[src/rtl/pwm_multi.sv]
// pwm_multi -- multi-channel PWM generator with a word-addressed register file.
//
// Each channel owns a counter, ctrl bits (enable, polarity, center mode) and
// double-buffered period/duty registers. Bus writes land in shadow registers
// and are copied to the active set only at the channel's period boundary, so a
// running waveform never sees a half-updated period/duty pair.
//
// Word address = {channel, reg[2:0]}:
//   0 ctrl [0]=en [1]=polarity [2]=center   1 period hi   2 period lo
//   3 duty hi   4 duty lo   5 counter hi (RO)   6 counter lo (RO)
//   7 status [0]=update pending (RO)
//
// Ports (pwm_multi):
//   clk, reset_n     clock, asynchronous active-low reset
//   wr_en, rd_en     write / read strobes, one word per cycle
//   addr             word address
//   wr_data          write data
//   rd_data          read data, one cycle after rd_en, 0 otherwise
//   pwm_out          registered PWM output per channel
//   period_tick      one-cycle pulse per channel at each period boundary
//
// Ports (pwm_chan, one per channel):
//   wr_i/reg_i/wdata_i  decoded write for this channel
//   rdata_o             combinational readback of register reg_i
//   pwm_o, tick_o       registered channel outputs

module pwm_chan #(
   parameter int CNT_WIDTH = 32
) (
   input  logic        clk,
   input  logic        reset_n,
   input  logic        wr_i,
   input  logic [2:0]  reg_i,
   input  logic [15:0] wdata_i,
   output logic [15:0] rdata_o,
   output logic        pwm_o,
   output logic        tick_o
);
   localparam int HW = CNT_WIDTH - 16;   // live bits in the hi word

   typedef logic [CNT_WIDTH-1:0] cnt_t;

   logic en_q, pol_q, ctr_q;
   cnt_t sh_per_q, sh_duty_q, per_q, duty_q;
   cnt_t cnt_q, cnt_d;
   logic dir_q, dir_d;                   // 0 = counting up, 1 = counting down
   logic pend_q, pwm_q, tick_q;
   logic pwm_d, tick_d;
   logic per_zero, bnd, raw, commit, restart, sh_wr;

   always_comb begin
      per_zero = (per_q == '0);
      sh_wr    = wr_i && (reg_i >= 3'd1) && (reg_i <= 3'd4);
      // Toggling enable or switching mode throws the counter back to the start.
      restart  = wr_i && (reg_i == 3'd0) &&
                 ((wdata_i[0] != en_q) || (wdata_i[2] != ctr_q));
      // In center mode the counter only sits at 0 at the bottom of the down
      // slope or right after a restart, so cnt==0 alone marks the boundary.
      if (per_zero)   bnd = 1'b0;
      else if (ctr_q) bnd = (cnt_q == '0);
      else            bnd = (cnt_q == per_q - cnt_t'(1));
      // A disabled or zero-period channel has no meaningful boundary, so the
      // shadow is allowed through every cycle.
      commit   = !en_q || per_zero || bnd;
      raw      = !per_zero && (cnt_q < duty_q);
      pwm_d    = en_q ? (raw ^ pol_q) : pol_q;
      tick_d   = en_q && bnd;
   end

   always_comb begin
      cnt_d = cnt_q;
      dir_d = dir_q;
      if (restart || !en_q || per_zero) begin
         cnt_d = '0;
         dir_d = 1'b0;
      end else if (!ctr_q) begin
         // >= rather than == keeps the wrap safe if cnt ever sits past the end.
         cnt_d = (cnt_q >= per_q - cnt_t'(1)) ? '0 : cnt_q + cnt_t'(1);
      end else if (!dir_q) begin
         if (cnt_q >= per_q) begin
            dir_d = 1'b1;
            cnt_d = per_q - cnt_t'(1);
         end else begin
            cnt_d = cnt_q + cnt_t'(1);
         end
      end else begin
         if (cnt_q == '0) begin
            dir_d = 1'b0;
            cnt_d = cnt_t'(1);
         end else begin
            cnt_d = cnt_q - cnt_t'(1);
         end
      end
   end

   always_ff @(posedge clk or negedge reset_n) begin
      if (!reset_n) begin
         en_q      <= 1'b0;
         pol_q     <= 1'b0;
         ctr_q     <= 1'b0;
         sh_per_q  <= '0;
         sh_duty_q <= '0;
         per_q     <= '0;
         duty_q    <= '0;
         cnt_q     <= '0;
         dir_q     <= 1'b0;
         pend_q    <= 1'b0;
         pwm_q     <= 1'b0;
         tick_q    <= 1'b0;
      end else begin
         cnt_q  <= cnt_d;
         dir_q  <= dir_d;
         pwm_q  <= pwm_d;
         tick_q <= tick_d;
         // Commit copies the shadow as it was before this cycle's write, so a
         // write racing the boundary waits for the next one.
         if (commit) begin
            per_q  <= sh_per_q;
            duty_q <= sh_duty_q;
         end
         if (wr_i) begin
            case (reg_i)
               3'd0: {ctr_q, pol_q, en_q}          <= wdata_i[2:0];
               3'd1: sh_per_q[CNT_WIDTH-1:16]     <= wdata_i[HW-1:0];
               3'd2: sh_per_q[15:0]               <= wdata_i;
               3'd3: sh_duty_q[CNT_WIDTH-1:16]    <= wdata_i[HW-1:0];
               3'd4: sh_duty_q[15:0]              <= wdata_i;
               default: ;
            endcase
         end
         if (sh_wr)       pend_q <= 1'b1;
         else if (commit) pend_q <= 1'b0;
      end
   end

   always_comb begin
      rdata_o = '0;
      case (reg_i)
         3'd0: rdata_o[2:0]    = {ctr_q, pol_q, en_q};
         3'd1: rdata_o[HW-1:0] = sh_per_q[CNT_WIDTH-1:16];
         3'd2: rdata_o         = sh_per_q[15:0];
         3'd3: rdata_o[HW-1:0] = sh_duty_q[CNT_WIDTH-1:16];
         3'd4: rdata_o         = sh_duty_q[15:0];
         3'd5: rdata_o[HW-1:0] = cnt_q[CNT_WIDTH-1:16];
         3'd6: rdata_o         = cnt_q[15:0];
         default: rdata_o[0]   = pend_q;
      endcase
   end

   assign pwm_o  = pwm_q;
   assign tick_o = tick_q;
endmodule

module pwm_multi #(
   parameter int NUM_CH     = 4,
   parameter int CNT_WIDTH  = 32,
   parameter int DATA_WIDTH = 16,
   parameter int ADDR_WIDTH = $clog2(NUM_CH) + 3
) (
   input  logic                  clk,
   input  logic                  reset_n,
   input  logic                  wr_en,
   input  logic                  rd_en,
   input  logic [ADDR_WIDTH-1:0] addr,
   input  logic [DATA_WIDTH-1:0] wr_data,
   output logic [DATA_WIDTH-1:0] rd_data,
   output logic [NUM_CH-1:0]     pwm_out,
   output logic [NUM_CH-1:0]     period_tick
);
   // Channel field taken by shift so a single-channel build (no channel bits)
   // still elaborates; indices >= NUM_CH match no lane and read as 0.
   logic [ADDR_WIDTH-1:0]             ch_idx;
   logic [NUM_CH-1:0]                 sel;
   logic [NUM_CH-1:0][DATA_WIDTH-1:0] lane_rd;
   logic [DATA_WIDTH-1:0]             rd_mux, rd_data_d, rd_data_q;

   assign ch_idx = addr >> 3;

   for (genvar c = 0; c < NUM_CH; c++) begin : g_ch
      assign sel[c] = (ch_idx == ADDR_WIDTH'(c));
      pwm_chan #(.CNT_WIDTH(CNT_WIDTH)) u_chan (
         .clk     (clk),
         .reset_n (reset_n),
         .wr_i    (wr_en && sel[c]),
         .reg_i   (addr[2:0]),
         .wdata_i (wr_data),
         .rdata_o (lane_rd[c]),
         .pwm_o   (pwm_out[c]),
         .tick_o  (period_tick[c])
      );
   end

   always_comb begin
      rd_mux = '0;
      for (int c = 0; c < NUM_CH; c++)
         if (sel[c]) rd_mux |= lane_rd[c];
      rd_data_d = rd_en ? rd_mux : '0;
   end

   always_ff @(posedge clk or negedge reset_n) begin
      if (!reset_n) rd_data_q <= '0;
      else          rd_data_q <= rd_data_d;
   end

   assign rd_data = rd_data_q;
endmodule

[config.mk]
export PLATFORM = asap7
export DESIGN_NAME = pwm_multi
export DESIGN_NICKNAME = d
export VERILOG_FILES = /design/src/rtl/pwm_multi.sv
export SDC_FILE = /design/constraint.sdc
export NUM_CORES = 2
export LEC_CHECK = 0
export BUFFER_PORTS_ARGS = -buffer_cell BUFx2_ASAP7_75t_R
export CAP_MARGIN = 20
export CORE_ASPECT_RATIO = 0.6
export CORE_MARGIN = 1
export CORE_UTILIZATION = 60
export CORNER = BC
export CTS_CLUSTER_DIAMETER = 5
export CTS_CLUSTER_SIZE = 28
export DETAILED_ROUTE_END_ITERATION = 10
export GPL_TIMING_DRIVEN = 0
export PLACE_DENSITY = 0.8
export SETUP_SLACK_MARGIN = 40.0
export SLEW_MARGIN = 20
export SYNTH_ARGS = -nofsm -noshare
export SYNTH_HDL_FRONTEND = slang
export SYNTH_SLANG_ARGS = --single-unit
[constraint.sdc]
# times in ps, capacitances in fF
create_clock -name clk -period 902 [get_ports clk]
set_input_delay 135.3 -clock clk [delete_from_list [all_inputs] [get_ports clk]]
set_output_delay 135.3 -clock clk [all_outputs]
set_load 10 [all_outputs]
==> reports/qor.csv <==
metric,value,unit
DRT Pass-1 Iters,5,
Reg2Reg Setup Slack,450,ps
DRC,0,
share of cells above drive strength 1,34.1,%
Critical Path AT,522,ps
Final setup viols,0,
crit path kind,flip-flop to flip-flop,
Critical Path RT,972,ps
Via density,9.63,
post-synthesis sequential area ratio,33.3,%
die area,0.00145,mm²
leak pwr,0.520,µW
fmax,2210,MHz
via count,65800,
CTS max path bufs,3,
final worst slack,450,ps
"Distinct cells, synth",51,
dominant synthesized flop cell,DFFASRHQNx1,
post-route cell area,881,µm²
core footprint,0.00129,mm²
CP most frequent cell,OR5x1,
crit share post-route,50.2,%
Crit path buffers/inverters,5,
# port buffers,43,
Fin Hold WS,38.8,ps
startpoint types,flip-flop,
Post-CTS Setup Repair Bufs,0,
Congestion Overflow GR,0,
cts repair resizes,0,
clk slew on worst S/H paths,11,ps
"Hold Vio Cnt, Final",0,
average size of a mapped cell,0.137,µm²
max-cap viol count,0,
Max Slew Vio Count,27,
DRT Wirelength,24.8,mm
filler cell count,6467,
Final Core Density,68.1,%
fin crit period,452,ps
Worst-Skew Late Latency,84,ps
maximum vdd drop,4.11,mV
total power,7730,µW
Die Width,48.5,µm
CP Max Fanout,10,
RSZ-0062 raised after global routing,no,
synthesis-to-layout area growth,13.1,%
die height,29.9,µm
ANT nets after route,0,
largest net degree at the start of global routing,112,
hold crit path type,flip-flop to flip-flop,
synthesis-stage register bit count,684,
Critical Path Sink Type,flip-flop,
dpl cell area,822,µm²
nets,6530,
row count,103,
outcome,finished with violations,
Synth Instances,5680,
CTS Buf Count,88,
Ports,49,
clk root buf,BUFx16f,
number of global-route vias before repair,54800,
first-pass GRT wire length,34.8,mm
RD Place Congestion,0.735,
failing checks,max-slew violations,
TritonCTS clock tree,done,
Post-Syn Area,779,µm²
n_diodes,0,
synth warn,1,
Iter 0 DRT Violations,2161,
Power Density,8780,mW/mm²
worst slew pin tran,329,ps
WL/cell,3.62,µm
dpl hpwl,19.0,mm
"slowest stage delay, CP",41,ps
CP max-delay cell,DFFASRHQNx1,
hold_buf cts,0,
clk_skew,12.5,ps
Max H-tree Level,3,
Total Routing Usage GR,19.7,%
ys async rst share,100,%
"CP delay by family, top",simple AND/OR/NAND/NOR gates,
Slew headroom,-2.75,%
initial core utilization,60.3,%
Setup WS pre-CTS,468,ps
clk sinks,684,
cells along the critical path,BUFx4f -> AND5x2 -> AND4x1 -> BUFx3 -> AND3x1 -> BUFx2 -> AND2x2 -> XNOR2x2 -> OR5x1 -> OR5x1 -> OA22x2 -> BUFx6f -> NAND2x2 -> BUFx12f -> AOI21x1,
power breakdown:
part / switching, µW / total, µW / internal [µW]
Sequential: 407 / 1960 / 1550
Combinational: 1850 / 3610 / 1770
Clock: 755 / 2160 / 1410
metal layers:
metal / wire length, µm / share of wire, % / track usage (%)
M6: 154 / 0.62 / 0.189
M5: 528 / 2.1 / 2.41
M4: 6460 / 26 / 15.2
M2: 7320 / 30 / 46.5
M7: 0 / 0 / 0
M3: 10300 / 42 / 33.8
state kept, by name, indices dropped and copies added (netlist names):
signal,count
g_ch.u_chan.cnt_q,128
g_ch.u_chan.ctr_q,4
g_ch.u_chan.dir_q,4
g_ch.u_chan.duty_q,128
g_ch.u_chan.en_q,4
g_ch.u_chan.pend_q,4
g_ch.u_chan.per_q,128
g_ch.u_chan.pol_q,4
g_ch.u_chan.pwm_o,4
g_ch.u_chan.sh_duty_q,128
g_ch.u_chan.sh_per_q,128
g_ch.u_chan.tick_o,4
rd_data,16
cells in the mapped netlist, types with 29 or more instances:
cell / count / area (µm²)
DFFASRHQNx1: 684 / 259
BUFx2: 477 / 34.8
AO21x1: 471 / 41.2
XNOR2x2: 369 / 59.2
INVx1: 336 / 14.7
NOR2x1: 333 / 29.1
AND2x2: 302 / 26.4
AND3x1: 298 / 26.1
OA21x2: 288 / 29.4
AOI21x1: 279 / 32.5
NAND2x1: 224 / 19.6
OR3x1: 175 / 15.3
AND4x1: 131 / 13.4
OA211x2: 128 / 14.9
OAI22x1: 115 / 16.8
OA22x2: 107 / 15.6
AO32x1: 98 / 11.4
AO22x1: 97 / 12.7
OAI21x1: 81 / 9.45
OR2x2: 69 / 6.04
AO221x1: 68 / 9.91
OR4x1: 64 / 6.53
MAJx2: 61 / 8.00
XOR2x2: 56 / 8.98
AND5x1: 54 / 6.30
AOI22x1: 39 / 5.69
OA222x2: 36 / 6.30
NAND3x1: 32 / 5.13
AOI211x1: 29 / 5.07
cell families (layout without fill, tap and decap cells):
group	after synthesis	count (layout)	share of synthesized area (%)
compound gates	1914	1914	29.1
xor+xnor	426	426	8.77
fa+ha+maj	61	61	1.03
buf+inv	871	1088	7.30
flops	684	684	33.3
other cells	1	684	0.00561
simple gates	1723	1723	20.5
cell type report:
class / instances / area, µm² / area share, %
inverters: 336 / 14.7 / 1.67
repair buffers: 52 / 6.24 / 0.708
clock inverters: 66 / 19.0 / 2.15
clock buffers: 99 / 39.2 / 4.45
multi-input cells: 4124 / 463 / 52.5
tie cells: 684 / 29.9 / 3.40
flip-flops and latches: 684 / 259 / 29.4
well taps: 258 / 7.52 / 0.854
plain buffers: 535 / 42.2 / 4.79
placed cells by master (no fill, tap or decap), drive strengths merged, types with 175 or more instances in the layout:
master and n:
NOR2 333, NAND2 226, AND2 302, AO21 471, AND3 299, BUF 686, XNOR2 370, AOI21 279
OR3 175, DFFASRHQN 684, INV 356, TIEHI 684, OA21 288
final timing paths:
path | cells after the start | to | startpoint
setup / recovery | 15 | g_ch[2].u_chan.duty_q[1] | g_ch[2].u_chan.per_q[3]
hold / removal | 1 | g_ch[2].u_chan.per_q[0] | g_ch[2].u_chan.sh_per_q[0]
setup reg to reg | 15 | g_ch[2].u_chan.duty_q[1] | g_ch[2].u_chan.per_q[3]
hold reg to reg | 1 | g_ch[2].u_chan.per_q[0] | g_ch[2].u_chan.sh_per_q[0]
max in group asynchronous | 5 | g_ch[2].u_chan.duty_q[31] | reset_n
min in group asynchronous | 1 | g_ch[3].u_chan.cnt_q[27] | reset_n
through the flow:
step,TNS (ps),std cells
after floorplan,0,6363
after global placement,-82638,6664
after detailed placement,0,6672
after CTS,0,6837
after global routing,0,6838
final,0,6838
No activity file was read; power rests on OpenSTA's default activity.
